**config.mk**
```make
export PLATFORM = asap7
export DESIGN_NAME = mem_sweep_ctrl
export DESIGN_NICKNAME = d
export VERILOG_FILES = /design/src/rtl/mem_sweep_ctrl.sv
export SDC_FILE = /design/constraint.sdc
export NUM_CORES = 1
export LEC_CHECK = 0
export BUFFER_PORTS_ARGS = -buffer_cell BUFx4_ASAP7_75t_R
export CAP_MARGIN = 30
export CORE_ASPECT_RATIO = 0.8
export CORE_MARGIN = 1.5
export CORE_UTILIZATION = 60
export CORNER = TC
export CTS_CLUSTER_SIZE = 25
export DETAILED_ROUTE_END_ITERATION = 8
export HOLD_SLACK_MARGIN = 8.0
export PLACE_DENSITY = 0.82
export SETUP_SLACK_MARGIN = 20.0
export SLEW_MARGIN = 15
export SYNTH_ARGS = -nofsm -noshare
export SYNTH_HDL_FRONTEND = slang
export SYNTH_SLANG_ARGS = --single-unit
```
**constraint.sdc**
```tcl
# times in ps, capacitances in fF
create_clock -name clk -period 460 [get_ports clk]
set_input_delay 69 -clock clk [delete_from_list [all_inputs] [get_ports clk]]
set_output_delay 69 -clock clk [all_outputs]
set_load 2 [all_outputs]
```
**src/rtl/mem_sweep_ctrl.sv**
```systemverilog
`timescale 1ns/1ps
// mem_sweep_ctrl: fills a window of RAM with a test pattern, then walks the
// same window back out one byte lane at a time, either on button steps or on
// a fixed hold timer.
//
// state | meaning
// IDLE  | strobes low, waiting for start
// WRITE | one pattern word written per cycle over the latched window
// READ  | one word/byte-lane displayed, advanced by step edge or hold timer
// DONE  | one-cycle done pulse, then back to IDLE
module mem_sweep_ctrl #(
  parameter int          ADDR_W      = 6,
  parameter logic [31:0] HOLD_CYCLES = 32'd50_000_000
) (
  input  logic              clk,
  input  logic              rst,
  input  logic              start,
  input  logic              step,
  input  logic              auto_step,
  input  logic [ADDR_W-1:0] base_addr,
  input  logic [ADDR_W-1:0] len,
  input  logic [1:0]        pattern_sel,
  input  logic              rotate,
  output logic [ADDR_W-1:0] Mem_Addr,
  output logic [1:0]        MUX,
  output logic              Mem_Write,
  output logic              Mem_Read,
  output logic              busy,
  output logic              done
);

  typedef enum logic [1:0] {IDLE, WRITE, READ, DONE} state_t;

  state_t            state, state_n;
  logic [ADDR_W-1:0] addr_n;
  logic [1:0]        mux_n;
  logic              wr_n, rd_n, busy_n, done_n;
  logic [ADDR_W-1:0] base_q, base_n;
  logic [ADDR_W-1:0] len_m1_q, len_m1_n;   // word count minus one; len=0 wraps to full RAM
  logic              rot_q, rot_n;
  logic [ADDR_W-1:0] left_q, left_n;       // words remaining after the current one
  logic [31:0]       hold_q, hold_n;
  logic              step_prev, auto_prev;
  logic              mode_change, advance;

  // Advance decode: a mode switch swallows the advance on that edge so the
  // freshly re-seeded timer / step history cannot fire spuriously.
  always_comb begin
    mode_change = (auto_step != auto_prev);
    if (mode_change)
      advance = 1'b0;
    else if (auto_step)
      advance = (hold_q == (HOLD_CYCLES - 32'd1));
    else
      advance = step & ~step_prev;
  end

  // Next-state and next-output logic; every output is registered below.
  always_comb begin
    state_n  = state;
    addr_n   = Mem_Addr;
    mux_n    = MUX;
    wr_n     = 1'b0;
    rd_n     = 1'b0;
    busy_n   = 1'b0;
    done_n   = 1'b0;
    base_n   = base_q;
    len_m1_n = len_m1_q;
    rot_n    = rot_q;
    left_n   = left_q;
    hold_n   = '0;
    unique case (state)
      IDLE: begin
        addr_n = '0;
        mux_n  = '0;
        if (start) begin
          state_n  = WRITE;
          base_n   = base_addr;
          len_m1_n = len - ADDR_W'(1);
          rot_n    = rotate;
          left_n   = len - ADDR_W'(1);
          addr_n   = base_addr;
          mux_n    = pattern_sel;
          wr_n     = 1'b1;
          busy_n   = 1'b1;
        end
      end
      WRITE: begin
        busy_n = 1'b1;
        if (left_q == '0) begin
          state_n = READ;
          rd_n    = 1'b1;
          addr_n  = base_q;
          mux_n   = '0;
          left_n  = len_m1_q;
        end else begin
          wr_n   = 1'b1;
          left_n = left_q - ADDR_W'(1);
          addr_n = Mem_Addr + ADDR_W'(1);
          if (rot_q) mux_n = MUX + 2'd1;
        end
      end
      READ: begin
        busy_n = 1'b1;
        rd_n   = 1'b1;
        if (auto_step && !mode_change && !advance) hold_n = hold_q + 32'd1;
        if (advance) begin
          if (MUX == 2'd3) begin
            if (left_q == '0) begin
              state_n = DONE;
              rd_n    = 1'b0;
              done_n  = 1'b1;
            end else begin
              mux_n  = '0;
              addr_n = Mem_Addr + ADDR_W'(1);
              left_n = left_q - ADDR_W'(1);
            end
          end else begin
            mux_n = MUX + 2'd1;
          end
        end
      end
      DONE: begin
        state_n = IDLE;
        addr_n  = '0;
        mux_n   = '0;
      end
      default: begin
        state_n = IDLE;
        addr_n  = '0;
        mux_n   = '0;
      end
    endcase
  end

  // State and output registers with synchronous reset.
  always_ff @(posedge clk) begin
    if (rst) begin
      state     <= IDLE;
      Mem_Addr  <= '0;
      MUX       <= '0;
      Mem_Write <= 1'b0;
      Mem_Read  <= 1'b0;
      busy      <= 1'b0;
      done      <= 1'b0;
      base_q    <= '0;
      len_m1_q  <= '0;
      rot_q     <= 1'b0;
      left_q    <= '0;
      hold_q    <= '0;
      step_prev <= 1'b0;
      auto_prev <= 1'b0;
    end else begin
      state     <= state_n;
      Mem_Addr  <= addr_n;
      MUX       <= mux_n;
      Mem_Write <= wr_n;
      Mem_Read  <= rd_n;
      busy      <= busy_n;
      done      <= done_n;
      base_q    <= base_n;
      len_m1_q  <= len_m1_n;
      rot_q     <= rot_n;
      left_q    <= left_n;
      hold_q    <= hold_n;
      step_prev <= step;
      auto_prev <= auto_step;
    end
  end

endmodule

```
==> metrics.csv, run 1 <==
metric,value,unit
min_period_over_period,79.4,%
syn_avg_cell_area,0.129,um2
layout.nets,441,
ys_types,33,
grt_pass1_wl,1520,um
min_from,step,
setup_viol,0,
r2r-end,hold_q[26],
rr_worst_depth,6,
irDropWorstVdd,4.55,mV
whs,27.0,ps
core,83.1,um2
postCtsSetupBuffers,0,
yosysWarnings,1,
nFillCells,416,
routabilityCongestion,0.543,
hold_class,input port to register,
dr.first_iter.drc_count,82,
cts_hold_buf,0,
num_vias,3573,
die_y,11.2,um
fmaxAchievable,2740,MHz
grt_max_degree,23,
drive_above_1_share,32.0,%
viasPerCell,7.37,
tightest_slew,190,ps
clock_latency,65,ps
rsz0062_at_grt,false,
drv_cap,0,
antenna_left,0,
p_per_area,10800,nW/um2
ys_seq_area_share,38.3,%
worst_setup_path_start_kind,register,
cp_max_fo,6,
cts_made_buffers,9,
ys_ff_latch,67,
clkTransAtPathRegs,35,ps
cts_root_buffer,BUFx2,
busiest_layer,M2,
cp.required,510,ps
fp-row-count,30,
syn_inst,395,
grt_usage,7.71,%
num_io_pins,32,
crit_path_end_kind,register,
async_reset_ff_share,0,%
die_x,13.3,um
wl_m2,362,um
initial_utilization,61.4,%
clock_path_buffers,2,
grt_pass1_vias,3385,
wl_per_cell,1.88,um
die_area,150,um2
insertedDiodeCount,0,
cts_resized,0,
holdPathEnd,step_prev,
drcViolationCount,0,
m4_usage,3.28,%
fin_skew,6.48,ps
cts.sinks,67,
status,"complete, no violations",
r2r_start,hold_q[0],
grt_overflow,0,
cp.arrival,415,ps
slew_headroom,40.7,%
wl_m3,435,um
htreeDepth,3,
syn2layout_area_growth,11.4,%
p_leak,0.0501,uW
worstSetupPathType,register to register,
fin_crit,365,ps
dr_wl_m4,91,um
place_hpwl,670,um
cts_tree,built,
syn_nets,415,
hold_violations,0,
wl,913,um
port_buffers,31,
synth-main-ff-cell,DFFHQNx1,
mappedNetlistArea,51.0,um2
worstHoldPathCells,2,
reg2reg_slack,95,ps
dr.pass1.iters,4,
slew_violations,0,
use_m2,17.5,%
use_m3,15.1,%
setup-tns-final,0,ps
==> worst max path at each step <==
stage                   start         end  slack, ps  depth (start not counted)
finish              hold_q[0]  hold_q[26]         95                          6
global route        hold_q[0]  hold_q[26]         85                          6
CTS                 hold_q[0]  hold_q[26]         98                          6
detailed placement  hold_q[0]  hold_q[26]        101                          6
global placement    hold_q[0]  hold_q[26]        106                          6
floorplan           hold_q[0]  hold_q[26]        116                          7
==> sequential cells by signal, indices dropped and copies added (netlist names) <==
name,flops
left_q,6
MUX,2
step_prev,1
done,1
hold_q,32
auto_prev,1
rot_q,1
Mem_Write,1
base_q,6
state,2
Mem_Addr,6
busy,1
Mem_Read,1
len_m1_q,6
==> routing by layer <==
layer | up-vias | share of wire (%)
M1 | 1433 | -
M2 | 1901 | 40
M3 | 215 | 48
M4 | 24 | 10
M5 | 0 | 2.5
M6 | 0 | 0
M7 | - | 0
==> through the flow <==
step | worst slack [ps] | cells | area [um2] | util, % | power (uW)
after floorplan | 116 | 395 | 51.0 | - | 437
after global placement | 106 | 470 | 54.8 | 65.9 | 467
after detailed placement | 101 | 470 | 54.8 | 65.9 | 471
after CTS | 97.6 | 485 | 56.8 | 68.4 | 611
after global routing | 85.2 | 485 | 56.8 | 68.4 | 629
final | 94.9 | 485 | 56.8 | 68.4 | 611
==> cell usage after synthesis, types with 2 or more instances <==
master / number / area, um2
AND2x2: 19 / 1.66
AND5x1: 3 / 0.350
NOR2x1: 17 / 1.49
AOI21x1: 11 / 1.28
OA21x2: 15 / 1.53
AND3x1: 29 / 2.54
XOR2x2: 9 / 1.44
AOI22x1: 2 / 0.292
BUFx2: 16 / 1.17
OA211x2: 17 / 1.98
AO221x1: 2 / 0.292
AND4x1: 5 / 0.510
AO21x1: 21 / 1.84
XNOR2x2: 6 / 0.962
INVx1: 27 / 1.18
AOI211x1: 2 / 0.350
OR5x1: 4 / 0.467
NOR3x1: 3 / 0.481
AO32x1: 3 / 0.350
DFFHQNx1: 67 / 19.5
OAI21x1: 17 / 1.98
OR3x1: 20 / 1.75
BUFx3: 2 / 0.175
NAND2x1: 43 / 3.76
OR2x2: 17 / 1.49
OR4x1: 11 / 1.12
==> cell usage in the layout (no fill, tap or decap), types with 19 or more instances in the layout <==
master,synthesis,layout
BUFx4,0,31
OR3x1,20,20
AND3x1,29,29
INVx1,27,27
DFFHQNx1,67,67
AO21x1,21,21
AND2x2,19,19
NAND2x1,43,43
==> logic make-up (layout without fill, tap and decap cells) <==
logic type | Yosys count | after routing | share of synthesized area [%]
AND/OR/NAND/NOR | 175 | 175 | 31.6
AO/OA/AOI/OAI | 93 | 93 | 20.5
flip-flops | 67 | 67 | 38.3
buffers and inverters | 45 | 75 | 4.94
XOR/XNOR | 15 | 15 | 4.72
==> layout make-up <==
| cell class | instances | area [um2] | area share, % |
|---|---|---|---|
| Multi-Input combinational cell | 283 | 29.0 | 50.9 |
| Tap cell | 60 | 1.75 | 3.08 |
| Clock buffer | 14 | 2.01 | 3.54 |
| Timing Repair Buffer | 33 | 3.34 | 5.87 |
| Clock inverter | 1 | 0.0729 | 0.128 |
| Sequential cell | 67 | 19.5 | 34.4 |
| Inverter | 27 | 1.18 | 2.08 |
==> critical path: stages (launching register included) <==
cell and delay, ps:
DFFHQNx1 73, OR5x1 66, OR4x2 63, OR3x2 49, OR2x2 31, OR5x1 53
AOI21x1 14
==> power breakdown <==
part	switching, uW	total (uW)	leakage, uW	internal (uW)
sequential	26.7	237	0.0149	210
combinational	112	229	0.0325	116
clock	61.9	146	0.00281	83.6
total	201	611	0.0501	410
Power figures use the tool's default switching activity.
==> inputs of run 2 (changes only) <==
clock period = 365 ps   (was 460 ps; I/O delays follow)
==> metrics.csv, run 2 (synthesis results as in run 1) <==
metric,value,unit,change
num_io_pins,32,,unchanged
min_period_over_period,92.2,%,+13 points
slowest_delay,68,ps,-5 ps
cts_tree,built,,
grt_pass1_vias,3386,,+0.030%
wl_per_cell,1.88,um,about the same
slowest_stage,DFFHQNx1,,
htreeDepth,3,,unchanged
clkTransAtPathRegs,35,ps,about the same
setup_viol,0,,unchanged
drcViolationCount,0,,unchanged
p_int,512,uW,+25%
multi_input_area,29.0,um2,about the same
worst_setup_path_start_kind,register,,
crit_family,simple AND/OR/NAND/NOR gates,,
swShare,33.4,%,+0.54 points
irDropWorstVdd,5.97,mV,+31%
post-route-cell-area,58.2,um2,+2.3%
total_power,769,uW,+26%
antenna_left,0,,unchanged
viasPerCell,7.24,,-1.7%
seq_power_share,38.3,%,-0.5 points
postPlaceCellArea,55.9,um2,+2.1%
crit_path_end_kind,register,,
cp_cell_sequence,"OR5x1, OR4x2, OR3x2, OR2x2, OR5x1, AOI21x1",,
combPwrFrac,39.7,%,+2.3 points
dr_wl_m4,90,um,-1.1%
p_leak,0.0526,uW,+5.0%
hold_violations,0,,unchanged
port_buffers,31,,unchanged
dp_slack,29.4,ps,-71.4 ps
clock_latency,65,ps,about the same
die_area,150,um2,unchanged
worst_slack,28.5,ps,-66.3 ps
fp-row-count,30,,unchanged
initial_utilization,61.4,%,unchanged
power.share.clock,22.1,%,-1.7 points
dr.first_iter.drc_count,74,,-9.8%
nFillCells,428,,+2.9%
largest_reg_flops,32,,unchanged
cts_made_buffers,9,,unchanged
cpMostUsedCell,OR5x1,,
status,"complete, no violations",,
cp.required,416,ps,-94 ps
die_x,13.3,um,unchanged
mostFrequentLayoutCells,"67 x DFFHQNx1, 43 x NAND2x1, 31 x BUFx4, 29 x AND3x1, 27 x INVx1",,
insertedDiodeCount,0,,unchanged
hold_class,input port to register,,
p_per_area,13200,nW/um2,+23%
grt_overflow,0,,unchanged
dr.pass1.iters,4,,unchanged
layout.nets,458,,+3.9%
drive_above_1_share,35.0,%,+3.0 points
routabilityCongestion,0.553,,+1.8%
grt_pass1_wl,1540,um,+0.79%
registers.top_by_ff_count,hold_q,,
register_area,19.5,um2,unchanged
cp_num_buf_inv,0,,unchanged
setup-tns-final,0,ps,unchanged
slew_violations,0,,unchanged
grt_max_degree,22,,-4.3%
fin_crit,336,ps,-28.7 ps
fmaxAchievable,2970,MHz,+8.5%
wl,947,um,+3.7%
place_hpwl,697,um,+4.1%
switching_power,257,uW,+28%
cp.arrival,388,ps,-28 ps
core,83.1,um2,unchanged
wl_m2,394,um,+8.8%
top_layer,M5,,
rsz0062_at_grt,false,,
final_common_cell,DFFHQNx1,,
worstSetupPathType,register to register,,
wl_m3,439,um,+0.92%
tightest_slew,143,ps,-46.9 ps
num_vias,3643,,+2.0%
cts.sinks,67,,unchanged
syn2layout_area_growth,14.0,%,
fin_skew,6.29,ps,-0.196 ps
slew_headroom,55.4,%,+15 points
whs,23.2,ps,-3.72 ps
die_y,11.2,um,unchanged
cts_root_buffer,BUFx2,,
drv_cap,0,,unchanged
cp_max_fo,6,,unchanged
clock_path_buffers,2,,unchanged
grt_usage,7.92,%,+0.21 points
[run 2: cell types whose count changed in the layout (fill, tap and decap cells not counted), sizes merged]
cell	previous run	this run
BUF	47	65
[run 2: path summary, 6_finish.rpt]
path,from,end,slack [ps],depth (start not counted)
worst min register to register,hold_q[26],hold_q[26],58,1
worst min-delay path,rst,left_q[2],23,2
worst max-delay path,hold_q[1],hold_q[26],29,6
worst max register to register,hold_q[1],hold_q[26],29,6
[run 2: metrics by stage]
stage	utilization, %	std cells
finish	70.0	503
global route	70.0	503
CTS	69.6	499
detailed placement	67.3	483
global placement	67.3	483
floorplan	-	395
[run 2: area by class of cell]
type | count | share of cell area (%)
sequential | 67 | 33.6
tap | 60 | 3.01
multi-input combinational | 283 | 49.8
clock inverter | 1 | 0.125
clock buffer | 15 | 3.18
inverter | 27 | 2.03
timing repair buffer | 50 | 8.25
[run 2: worst reg2reg max path, stage by stage (launching register included)]
cell and delay [ps]:
DFFHQNx1 68, OR5x1 51, OR4x2 56, OR3x2 50, OR2x2 31, OR5x1 52
AOI21x1 15
[run 2: power groups by stage]
stage | clock, uW | combinational [uW] | sequential, uW
final | 170 | 305 | 294
after CTS | 170 | 303 | 294
after global placement | 0 | 298 | 303
after detailed placement | 0 | 302 | 304
after global routing | 178 | 317 | 296
after floorplan | 0 | 251 | 300
[run 2: what timing repair did]
item,CTS,global route
setup buffers,0,2
hold buffers,0,2
gates resized for setup,0,1
endpoints found under the setup margin,0,2
hold endpoints to repair,0,2
[run 2: layer usage]
layer | up-vias | global-route usage, %
M6 | 0 | 0
M7 | - | 0
M1 | 1468 | -
M4 | 29 | 3.12
M2 | 1936 | 18.7
M5 | 0 | 2.12
M3 | 210 | 14.7
==> inputs of run 3 (changes only) <==
CORE_MARGIN = not set   (was 1.5)
clock period = 381 ps   (was 365 ps; I/O delays follow)
==> metrics.csv, run 3 (synthesis results as in run 1) <==
metric,value,unit,change
status,"complete, no violations",,
hold_violations,0,,unchanged
crit_family,simple AND/OR/NAND/NOR gates,,
drv_cap,0,,unchanged
rr_worst_depth,7,,+1
hold_class,input port to register,,
layout.nets,448,,-2.2%
grt_usage,9.28,%,+1.4 points
dr.first_iter.drc_count,148,,+100%
syn2layout_area_growth,11.1,%,
num_vias,3573,,-1.9%
cts_tree,built,,
r2r_start,hold_q[1],,
die_area,126,um2,-16%
cts_hold_buf,0,,unchanged
p_per_area,12200,nW/um2,-8.1%
grt_pass1_vias,3324,,-1.8%
dr.pass1.iters,3,,-1
cp_cell_sequence,"OR5x1, BUFx3, NOR3x1, AND4x1, NOR3x1, BUFx3, OA211x2",,
htreeDepth,3,,unchanged
die_y,10.2,um,-8.9%
mostFrequentLayoutCells,"67 x DFFHQNx1, 43 x NAND2x1, 31 x BUFx4, 29 x AND3x1, 27 x INVx1",,
total_power,689,uW,-10%
grt_overflow,0,,unchanged
irDropWorstVdd,5.04,mV,-16%
clock_latency,64,ps,-2 ps
fp-row-count,30,,unchanged
wl_per_cell,1.81,um,-3.8%
cts_resized,0,,unchanged
core,83.1,um2,unchanged
num_io_pins,32,,unchanged
initial_utilization,61.4,%,unchanged
largest_reg_flops,32,,unchanged
final_core_util,68.2,%,-1.8 points
worstSetupPathType,register to register,,
worstHoldPathCells,2,,unchanged
wl,889,um,-6.1%
r2r-end,hold_q[24],,
drive_above_1_share,32.9,%,-2.0 points
slew_violations,0,,unchanged
grt_max_degree,33,,+50%
cts_root_buffer,BUFx2,,
dr_wl_m4,90,um,unchanged
tightest_slew,133,ps,-10.2 ps
holdPathEnd,step_prev,,
cp_max_fo,32,,+26
fin_skew,7.04,ps,+0.756 ps
wl_m3,407,um,-7.3%
cp_num_buf_inv,2,,+2
p_leak,0.0501,uW,-4.8%
cts.sinks,67,,unchanged
grt_pass1_wl,1490,um,-3.1%
slowest_stage,DFFHQNx1,,
drcViolationCount,0,,unchanged
fin_crit,354,ps,+17.8 ps
clkTransAtPathRegs,32,ps,-3 ps
cp.required,441,ps,+24 ps
registers.top_by_ff_count,hold_q,,
insertedDiodeCount,0,,unchanged
worst_setup_path_start_kind,register,,
crit_path_end_kind,register,,
fmaxAchievable,2820,MHz,-5.0%
clock_path_buffers,2,,unchanged
cp.arrival,414,ps,+26 ps
slew_headroom,58.6,%,+3.2 points
die_x,12.3,um,-7.5%
min_from,step,,
postCtsSetupBuffers,0,,unchanged
min_period_over_period,93.0,%,+0.80 points
routabilityCongestion,0.578,,+4.6%
rsz0062_at_grt,false,,
final_common_cell,DFFHQNx1,,
slowest_delay,68,ps,about the same
viasPerCell,7.28,,+0.48%
port_buffers,31,,unchanged
setup_viol,0,,unchanged
cts_made_buffers,9,,unchanged
antenna_left,0,,unchanged
place_hpwl,655,um,-6.1%
setup-tns-final,0,ps,unchanged
wl_m2,366,um,-7.1%
reg2reg_slack,27,ps,-2 ps
==> run 3: cell types whose count changed in the layout (fill, tap and decap cells not counted) <==
| cell | delta |
|---|---|
| BUFx3 | -8 |
| BUFx4f | -2 |
| BUFx2 | -1 |
| BUFx24 | -1 |
| OR4x1 | +1 |
| OR4x2 | -1 |
==> run 3: through the flow <==
stage	cells	cell area, um2	setup WS (ps)	hold WS (ps)
after global placement	475	55.2	41.5	57.4
after detailed placement	475	55.2	34.5	57.5
after floorplan	395	51.0	37.2	54.0
after global routing	491	56.7	20.1	10.4
final	491	56.7	26.7	17.1
after CTS	489	56.5	30.4	15.4
==> run 3: metal layers <==
layer / vias to the layer above / track usage, % / share of wire [%]
M4: 27 / 3.86 / 10
M6: 0 / 0 / 0
M3: 187 / 17.3 / 46
M5: 0 / 2.10 / 2.8
M7: - / 0 / 0
M2: 1913 / 21.9 / 41
M1: 1446 / - / -
==> run 3: cell type report <==
type | instances | area (um2)
repair buffers | 40 | 3.95
clock buffers | 13 | 1.25
flip-flops and latches | 67 | 19.5
clock inverters | 1 | 0.0729
fillers | 414 | 26.4
well taps | 60 | 1.75
inverters | 27 | 1.18
multi-input cells | 283 | 29.0
==> run 3: power breakdown <==
group | leakage (uW) | switching [uW] | internal (uW)
clock network | 0.00151 | 69.8 | 53.8
registers | 0.0149 | 28.9 | 254
logic | 0.0337 | 138 | 144
==> run 3: worst max-delay path by stage <==
stage          cells after the start  slack [ps]  startpoint    endpoint
2_1_floorplan                      7          37   hold_q[0]  hold_q[26]
3_3_place_gp                       7          41   hold_q[0]  hold_q[24]
3_5_place_dp                       7          35   hold_q[0]  hold_q[24]
4_1_cts                            7          30   hold_q[0]  hold_q[24]
5_1_grt                            7          20   hold_q[1]  hold_q[24]
6_report                           7          27   hold_q[1]  hold_q[24]
